[config.mk]
export PLATFORM = ihp-sg13g2
export DESIGN_NAME = tinyqv_nibble_mem_responder
export DESIGN_NICKNAME = d
export VERILOG_FILES = /design/src/rtl/tinyqv_nibble_mem_responder_pkg.sv /design/src/rtl/tinyqv_nibble_mem_responder_ram.sv /design/src/rtl/tinyqv_nibble_mem_responder.sv
export SDC_FILE = /design/constraint.sdc
export NUM_CORES = 2
export LEC_CHECK = 0
export BUFFER_PORTS_ARGS = -buffer_cell sg13g2_buf_2
export CORE_MARGIN = 25
export CORE_UTILIZATION = 50
export CTS_BUF_LIST = sg13g2_buf_4 sg13g2_buf_8
export CTS_CLUSTER_DIAMETER = 100
export DETAILED_ROUTE_END_ITERATION = 16
export PLACE_DENSITY = 0.68
export SLEW_MARGIN = 20
export SYNTH_ARGS = -nofsm -noshare
export SYNTH_HDL_FRONTEND = slang
export SYNTH_SLANG_ARGS = --single-unit
export TNS_END_PERCENT = 1
[constraint.sdc]
create_clock -name clk -period 1.9 [get_ports clk]
set_clock_uncertainty 0.05 [all_clocks]
set_input_delay 0.38 -clock clk [delete_from_list [all_inputs] [get_ports clk]]
set_output_delay 0.38 -clock clk [all_outputs]
set_load 0.05 [all_outputs]
[src/rtl/tinyqv_nibble_mem_responder_pkg.sv]
// Shared encodings for the TinyQV nibble-serial memory responder: access sizes,
// FSM states and the load-data alignment helper.
package tinyqv_nibble_mem_responder_pkg;

  localparam logic [1:0] MEM_BYTE = 2'b00;
  localparam logic [1:0] MEM_HALF = 2'b01;
  localparam logic [1:0] MEM_WORD = 2'b10;

  typedef enum logic [1:0] {
    IDLE = 2'd0,
    WAIT = 2'd1,
    DATA = 2'd2
  } resp_state_e;

  // Right-align the addressed lane(s) of a RAM word; unused upper bits read as zero.
  function automatic logic [31:0] alignLoad(input logic [31:0] word,
                                            input logic [1:0]  byteAddr,
                                            input logic [1:0]  size);
    logic [31:0] shifted;
    logic [31:0] result;
    shifted = word;
    result  = word;
    case (size)
      MEM_BYTE: begin
        shifted = word >> {byteAddr, 3'b000};
        result  = {24'h000000, shifted[7:0]};
      end
      MEM_HALF: begin
        shifted = word >> {byteAddr[1], 4'b0000};
        result  = {16'h0000, shifted[15:0]};
      end
      default: result = word;
    endcase
    return result;
  endfunction

endpackage

[src/rtl/tinyqv_nibble_mem_responder_ram.sv]
// Backing word store for the responder: synchronous byte-enabled write,
// combinational read, so it can be swapped for a hard macro wrapper.
module tinyqv_resp_ram #(
  parameter int NUM_WORDS = 64,
  parameter int ADDR_BITS = 6
) (
  input  logic                 clk_i,
  input  logic                 we_i,
  input  logic [3:0]           be_i,
  input  logic [ADDR_BITS-1:0] waddr_i,
  input  logic [31:0]          wdata_i,
  input  logic [ADDR_BITS-1:0] raddr_i,
  output logic [31:0]          rdata_o
);

  logic [31:0] mem_q [NUM_WORDS];

  always_ff @(posedge clk_i) begin
    if (we_i) begin
      for (int b = 0; b < 4; b++) begin
        if (be_i[b]) begin
          mem_q[waddr_i][8*b +: 8] <= wdata_i[8*b +: 8];
        end
      end
    end
  end

  assign rdata_o = mem_q[raddr_i];

endmodule

[src/rtl/tinyqv_nibble_mem_responder.sv]
// Nibble-serial load/store responder for the TinyQV core backed by on-chip RAM.
// Optional macro TINYQV_RESP_ERR_EN adds the access_err reporting output.
module tinyqv_nibble_mem_responder
  import tinyqv_nibble_mem_responder_pkg::*;
#(
  parameter int NUM_WORDS      = 64,
  parameter int WORD_ADDR_BITS = 6,
  parameter int LOAD_LATENCY   = 1
) (
  input  logic        clk,
  input  logic        rstn,
  input  logic [2:0]  counter,
  input  logic [27:0] addr_in,
  input  logic        address_ready,
  input  logic        is_store,
  input  logic [2:0]  mem_op,
  input  logic [3:0]  store_data,
  output logic [3:0]  load_data,
  output logic        load_data_ready,
  output logic        busy
`ifdef TINYQV_RESP_ERR_EN
  ,
  output logic        access_err
`endif
);

  localparam int         BA      = WORD_ADDR_BITS + 2;
  localparam logic [2:0] LatInit = 3'(LOAD_LATENCY);

  resp_state_e         state_q, state_d;
  logic [2:0]          passCnt_q, passCnt_d;
  logic [BA-1:0]       ldAddr_q, ldAddr_d;
  logic [1:0]          ldOp_q, ldOp_d;
  logic                ldOor_q, ldOor_d;
  logic [31:0]         shift_q, shift_d;
  logic [31:0]         storeBuf_q;

  logic [31:0]         storeWord;
  logic                inRange;
  logic                ramWe;
  logic [3:0]          ramBe;
  logic [31:0]         ramWdata;
  logic [31:0]         ramRdata;
  logic                unusedBits;

  assign unusedBits = ^{mem_op[2], storeBuf_q[3:0]};

  // Store nibbles enter at the top so nibble k sits at [4k+3:4k] after a full pass.
  always_ff @(posedge clk or negedge rstn) begin
    if (!rstn) begin
      storeBuf_q <= '0;
    end else begin
      storeBuf_q <= {store_data, storeBuf_q[31:4]};
    end
  end

  assign storeWord = {store_data, storeBuf_q[31:4]};
  assign inRange   = (addr_in[27:BA] == '0);

  always_comb begin
    ramWdata = storeWord;
    ramBe    = 4'b1111;
    case (mem_op[1:0])
      MEM_BYTE: begin
        ramWdata = {4{storeWord[7:0]}};
        ramBe    = 4'b0001 << addr_in[1:0];
      end
      MEM_HALF: begin
        ramWdata = {2{storeWord[15:0]}};
        ramBe    = addr_in[1] ? 4'b1100 : 4'b0011;
      end
      default: ;
    endcase
  end

  assign ramWe = (state_q == IDLE) && address_ready && is_store && inRange;

  tinyqv_resp_ram #(
    .NUM_WORDS (NUM_WORDS),
    .ADDR_BITS (WORD_ADDR_BITS)
  ) u_ram (
    .clk_i   (clk),
    .we_i    (ramWe),
    .be_i    (ramBe),
    .waddr_i (addr_in[BA-1:2]),
    .wdata_i (ramWdata),
    .raddr_i (ldAddr_q[BA-1:2]),
    .rdata_o (ramRdata)
  );

  always_ff @(posedge clk or negedge rstn) begin
    if (!rstn) begin
      state_q   <= IDLE;
      passCnt_q <= '0;
      ldAddr_q  <= '0;
      ldOp_q    <= MEM_BYTE;
      ldOor_q   <= 1'b0;
      shift_q   <= '0;
    end else begin
      state_q   <= state_d;
      passCnt_q <= passCnt_d;
      ldAddr_q  <= ldAddr_d;
      ldOp_q    <= ldOp_d;
      ldOor_q   <= ldOor_d;
      shift_q   <= shift_d;
    end
  end

  always_comb begin
    state_d   = state_q;
    passCnt_d = passCnt_q;
    ldAddr_d  = ldAddr_q;
    ldOp_d    = ldOp_q;
    ldOor_d   = ldOor_q;
    shift_d   = shift_q;
    case (state_q)
      IDLE: begin
        if (address_ready && !is_store) begin
          ldAddr_d  = addr_in[BA-1:0];
          ldOp_d    = mem_op[1:0];
          ldOor_d   = !inRange;
          passCnt_d = LatInit;
          state_d   = WAIT;
        end
      end
      WAIT: begin
        if (counter == 3'd7) begin
          passCnt_d = passCnt_q - 3'd1;
          // Final idle pass: fetch now so the data pass starts on the next counter 0.
          if (passCnt_q == 3'd1) begin
            shift_d = ldOor_q ? 32'h0 : alignLoad(ramRdata, ldAddr_q[1:0], ldOp_q);
            state_d = DATA;
          end
        end
      end
      DATA: begin
        shift_d = {4'h0, shift_q[31:4]};
        if (counter == 3'd7) begin
          state_d = IDLE;
        end
      end
      default: state_d = IDLE;
    endcase
  end

  assign load_data_ready = (state_q == DATA);
  assign load_data       = (state_q == DATA) ? shift_q[3:0] : 4'h0;
  assign busy            = (state_q != IDLE);

`ifdef TINYQV_RESP_ERR_EN
  logic misaligned;
  logic err_q, err_d;

  assign misaligned = ((mem_op[1:0] == MEM_HALF) && addr_in[0]) ||
                      ((mem_op[1:0] == MEM_WORD) && (addr_in[1:0] != 2'b00));
  assign err_d      = address_ready && ((state_q != IDLE) || !inRange || misaligned);

  always_ff @(posedge clk or negedge rstn) begin
    if (!rstn) begin
      err_q <= 1'b0;
    end else begin
      err_q <= err_d;
    end
  end

  assign access_err = err_q;
`endif

endmodule
==> Word-level counts from Yosys, hierarchy flattened <==
Memories as Yosys holds them, arrays and structs flattened.
Cells that the tools add are included.
{ "word_totals": {"register_bits": 80, "mem_bits_rw": 2048, "n_memories": 1} }
{ "memory_table": {"columns": ["name", "depth", "word_bits", "read_ports", "rd_ports_with_merged_regs", "write_ports", "line_no", "source"], "rows": [
  ["u_ram.mem_q", 64, 32, 1, 0, 1, "tinyqv_nibble_mem_responder_ram.sv:16", "logic [31:0] mem_q [NUM_WORDS];"]
]} }
{ "op_classes": {"add_sub_neg": 1, "eq_ne": 10, "n_shift": 3, "n_mux": 29, "reduce_logical": 17} }
{ "op_table": {"columns": ["cell", "count"], "rows": [
  ["$pmux W32 S2", 3],
  ["$mux W32", 3],
  ["$shr A32 B5 Y16", 1],
  ["$shr A32 B5 Y8", 1],
  ["$logic_not A20 Y1", 1],
  ["$mux W1", 12],
  ["$mux W2", 4],
  ["$mux W4", 2],
  ["$pmux W4 S2", 1],
  ["$eq A2 B1 Y1 const B", 3],
  ["$logic_not A2 Y1", 3],
  ["$mux W3", 2],
  ["$pmux W2 S3", 1],
  ["$pmux W3 S2", 1],
  ["$reduce_and A3 Y1", 2],
  ["$reduce_bool A2 Y1", 3],
  ["$logic_and A1 B1 Y1", 4],
  ["$ne A2 B1 Y1 const B", 2],
  ["$ne A2 B2 Y1 const B", 2],
  ["$reduce_and A4 Y1", 1],
  ["$shl A1 B2 Y4 const A", 1],
  ["$eq A3 B1 Y1 const B", 1],
  ["$eq A3 B3 Y1 const B", 1],
  ["$sub A3 B1 Y3 const B", 1],
  ["other kinds (3)", 4]
]} }

==> Longest topological paths before layout <==
An unclocked memory read counts as a cell.
{ "logic_depth": {"depth_word": 7, "mapped_depth": 14, "depth_no_buf": 8} }

==> Cells and area by module <==
A second synthesis with hierarchy kept.
{ "hier_totals": {"cells_unflattened": 6746, "hier_area_um2": 183609.3} }
{ "modules_own_cells": {"columns": ["module", "instances", "cells_per_inst", "area_per_inst_um2"], "rows": [
  ["tinyqv_resp_ram", 1, 6349, 176677.1],
  ["tinyqv_nibble_mem_responder", 1, 397, 6932.1]
]} }

==> Worst setup path after synthesis <==
Ideal clock, no wire load.
{ "synth_path": {"path_type": "input to register", "start": "input port addr_in[13]", "end": "memory u_ram.mem_q[16][15]", "setup_ns": 0.130, "t_arrival_ns": 1.600, "t_required_ns": 1.720, "path_slack_ns": 0.120, "stages": 13, "path_buffers": 6, "cell_sequence": "nor4_2 -> nand3_1 -> nor2_2 -> and4_1 -> buf_8 -> nor2b_2 -> buf_8 -> buf_16 -> buf_16 -> nand2_2 -> buf_8 -> buf_16 -> o21ai_1"} }
{ "synth_via": {"elab_chain_len": 4} }
{ "synth_rtl": {"columns": ["element", "line_no", "source"], "rows": [
  ["start: declaration", "tinyqv_nibble_mem_responder.sv:13", "input logic [27:0] addr_in,"],
  ["$logic_not A20 Y1", "tinyqv_nibble_mem_responder.sv:58", "assign inRange = (addr_in[27:BA] == '0);"],
  ["$logic_and A1 B1 Y1", "tinyqv_nibble_mem_responder.sv:76", "assign ramWe = (state_q == IDLE) && address_ready && is_store && inRange;"],
  ["$mux W1", "tinyqv_nibble_mem_responder_ram.sv:19", "if (we_i) begin"],
  ["$mux W1 (implied by the code)", "tinyqv_nibble_mem_responder_ram.sv:22", "mem_q[waddr_i][8*b +: 8] <= wdata_i[8*b +: 8];"],
  ["end: declaration", "tinyqv_nibble_mem_responder_ram.sv:16", null]
]} }
No other way between the ends.

==> Final worst setup path <==
{ "layout_path": {"start": "register ldAddr_q[4]", "end": "register shift_q[2]"} }
{ "layout_via": {"elab_chain_len": 7} }
{ "layout_rtl": {"columns": ["element", "line_no", "source"], "rows": [
  ["start: declaration", "tinyqv_nibble_mem_responder.sv:32", "logic [BA-1:0] ldAddr_q, ldAddr_d;"],
  ["start signal: assignment", "tinyqv_nibble_mem_responder.sv:102", "ldAddr_q <= ldAddr_d;"],
  ["$mem_v2 Z64 W32 (*)", null, null],
  ["$shr A32 B5 Y16 / $shr A32 B5 Y8 (equally long branches)", "tinyqv_nibble_mem_responder_pkg.sv:29, tinyqv_nibble_mem_responder_pkg.sv:25", null],
  ["$pmux W32 S2 (*)", "tinyqv_nibble_mem_responder_pkg.sv:23", "case (size)"],
  ["$mux W32 (*)", "tinyqv_nibble_mem_responder.sv:131", "shift_d = ldOor_q ? 32'h0 : alignLoad(ramRdata, ldAddr_q[1:0], ldOp_q);"],
  ["$mux W32 (*)", "tinyqv_nibble_mem_responder.sv:130", "if (passCnt_q == 3'd1) begin"],
  ["$mux W32 (*)", "tinyqv_nibble_mem_responder.sv:127", "if (counter == 3'd7) begin"],
  ["$pmux W32 S2 (*)", "tinyqv_nibble_mem_responder.sv:116", "case (state_q)"],
  ["end signal: assignment", "tinyqv_nibble_mem_responder.sv:105", "shift_q <= shift_d;"],
  ["end: declaration", "tinyqv_nibble_mem_responder.sv:35", "logic [31:0] shift_q, shift_d;"]
]} }
Mark *: on every way between the ends. The rest lies on a longest branch, timed or not. The select of a mux whose other input is x is not followed.
A chain may end at the register's enable or synchronous reset.

==> results.toml <==
[die]
core_area_um2 = 373000
pin_count = 48
die_area_um2 = 440000
die_w_um = 664
rows = 161
tapCellCount = 0
dieHeight_um = 664
start_util_pct = 50.5

[yosys]
synth_area_um2 = 188000
synth_top_flop_cell = "dfrbpq_1"
syn_inst = 8532
synth_top_area_cell = "dfrbpq_1"
ys_seq_elements = 2124
yosysWarnings = 1
synth_most_common_cell = "dfrbpq_1"
syn_area_per_cell_um2 = 22.1
synth.distinct_cells = 38
yosysSeqAreaShare_pct = 55.3
synthTopCellsByArea = "dfrbpq_1, mux4_1, o21ai_1"
synth.cells.most_frequent = "dfrbpq_1, nand2_1, o21ai_1, mux2_1, mux4_1"
synth.top_cell.area_share_pct = 55.3

[grt]
grt_start_max_net_pins = 17
grt_pass1_vias = 75200
grt_pass1_wl_mm = 622
grt_usage_pct = 12.3
antenna_found_initial = 12
grt-ovfl-total = 0

[critical_path]
crit_type = "flop to flop"
ff2ff_path_depth = 12
crit_path_end_kind = "flop"
timing.rr.end = "shift_q[2]"
reg2reg_from = "ldAddr_q[4]"
setup.worst_path.start_class = "flop"
r2r_slack_ns = -0.22
crit_required_ns = 2.26
critPathLaunch = "ldAddr_q[4]"
path_max_fanout = 7
crit_arrival_ns = 2.48

[route]
drt_iter0_drc = 5017
num_vias = 74200
drc = 0
antenna_left = 0
routed_wl_mm = 436
viasPerCell = 6.17
first_pass_iters = 7
wl_per_cell_um = 36.3

[sta]
setup_viol = 185
post-route-min-period_ns = 2.12
clock.fmax_mhz = 473
worst_slack_ns = -0.215
fanout_violations = 2
worst_pin_slew_ns = 0.525
rsz0062_at_grt = "true"
final_max_slew_viol_count = 0
final_hold_viol_count = 0
period_share_pct = 111
relSlewSlack_pct = 79.1
holdWs_ns = 0.128

[status]
violations = "fanout limit, setup timing"
status = "finished with violations"

[power]
vdd_drop_max_uv = 35000
power.density_nw_per_um2 = 535
power_leakage_nw = 10900

[finish]
drive_gt1_share_pct = 15.7
final_nets = 12000
instances_no_fill = 12000
syn_to_final_growth_pct = 18.3
final_util_pct = 59.7

[flow_run]
cap_violations = 0

[clocking]
clkTransAtPathRegs_ns = 0.04
insertion_delay_ns = 0.54
cts-htree-levels = 6
clk_root_buffer_cell = "buf_8"
numCtsBuffers = 348
cts_buffer_depth = 4
cts_tree = "done"
cts_num_sinks = 2124

[placement]
io_buffers = 46
dp.cells = 11600
dpl.hpwl_mm = 348
routabilityCongestion = 0.553

[hold_path]
hold_class = "input port to asynchronous set/reset pin"
-- power breakdown --
group | switching [mW] | internal [mW] | total (mW)
Combinational | 13.5 | 17.6 | 31.1
Clock | 11.9 | 14.8 | 26.8
Sequential | 0.261 | 61.0 | 61.3
-- logic make-up (layout without fill, tap and decap cells) --
family / after synthesis / after routing / share of synthesized area (%)
AOI/OAI and AO/OA: 1876 / 1876 / 9.34
xor gates and xnor gates: 1 / 1 / 0.00771
buffers and inverters: 1028 / 2461 / 9.06
DFF: 2124 / 2124 / 55.3
muxes: 1184 / 1184 / 16.7
other: 1 / 2049 / 0.00385
and+or+nand+nor: 2318 / 2318 / 9.66
-- sequential cells by signal, summed over array words and instances, names as in the netlist --
| name | count |
|---|---|
| ldAddr_q | 8 |
| ldOor_q | 1 |
| ldOp_q | 2 |
| passCnt_q | 3 |
| shift_q | 32 |
| state_q | 2 |
| storeBuf_q | 28 |
| u_ram.mem_q | 2048 |
-- per-stage QoR --
step	total power, mW	worst slack [ns]	TNS, ns	area (um2)
final	119	-0.215	-13.05	223000
after global routing	122	-0.321	-6.39	223000
after CTS	118	-0.186	-2.73	222000
after detailed placement	91.7	-0.728	-631.30	212000
after global placement	91.5	-0.436	-542.61	212000
after floorplan	82.1	0.120	0	203000
-- what timing repair did --
item	CTS	global route
resized for setup	96	49
setup buffers	17	7
pin swaps	37	35
setup endpoints to repair	37	49
hold buffers	10	1
endpoints found under the hold margin	10	1
-- critical path, cell delays in order, from the launching register on --
cell and delay, ns:
dfrbpq_2 0.26, buf_16 0.12, buf_8 0.08, buf_16 0.08, buf_2 0.13, buf_2 0.20, mux4_1 0.26, a221oi_1 0.28
o21ai_1 0.11, nand3_1 0.07, buf_4 0.13, mux2_1 0.14, o21ai_1 0.07
-- worst max path at each step --
stage,end,cells after the start,slack [ns]
floorplan,u_ram.mem_q[16][15],13,0.12
global placement,u_ram.mem_q[9][21],14,-0.44
detailed placement,shift_q[6],15,-0.73
CTS,shift_q[5],13,-0.19
global route,shift_q[6],13,-0.32
finish,shift_q[2],12,-0.22
-- final cells by class --
type / instances / area [um2]
antenna: 1 / 5.44
sequential: 2124 / 104000
clock buffer: 382 / 9010
multi-input combinational: 5379 / 67400
timing repair buffer: 2040 / 27200
inverter: 34 / 196
clock inverter: 5 / 34.5
tie: 2048 / 14900
fill: 18200 / 150000
-- layout by cell type, fill, tap and decap left out, types with 23 or more instances in the layout --
cell type,Yosys,layout
tiehi,1,2048
and2_1,49,43
mux4_1,495,495
nor3_1,26,24
buf_4,265,457
dfrbpq_1,2124,2122
nand2_2,114,122
a22oi_1,98,98
inv_1,32,31
buf_2,98,397
a21oi_1,178,166
a221oi_1,60,60
nand2_1,1618,1610
buf_8,309,784
nand2b_1,90,89
nand3_1,53,53
nor2b_1,41,38
mux2_1,689,680
buf_16,66,44
nor2_2,19,23
o21ai_1,1520,1520
buf_1,256,729
nor2_1,223,219
-- metal layers --
layer   vias to the layer above  part of all wire [%]  track usage [%]  wire, um
Metal2                    34900                    49             28.3    213000
Metal4                      143                   5.8             1.17     25400
Metal5                        -                  0.54            0.126      2370
Metal1                    36900                     -                -         -
Metal3                     2240                    45             20.4    196000
Power figures use the tool's default switching activity.
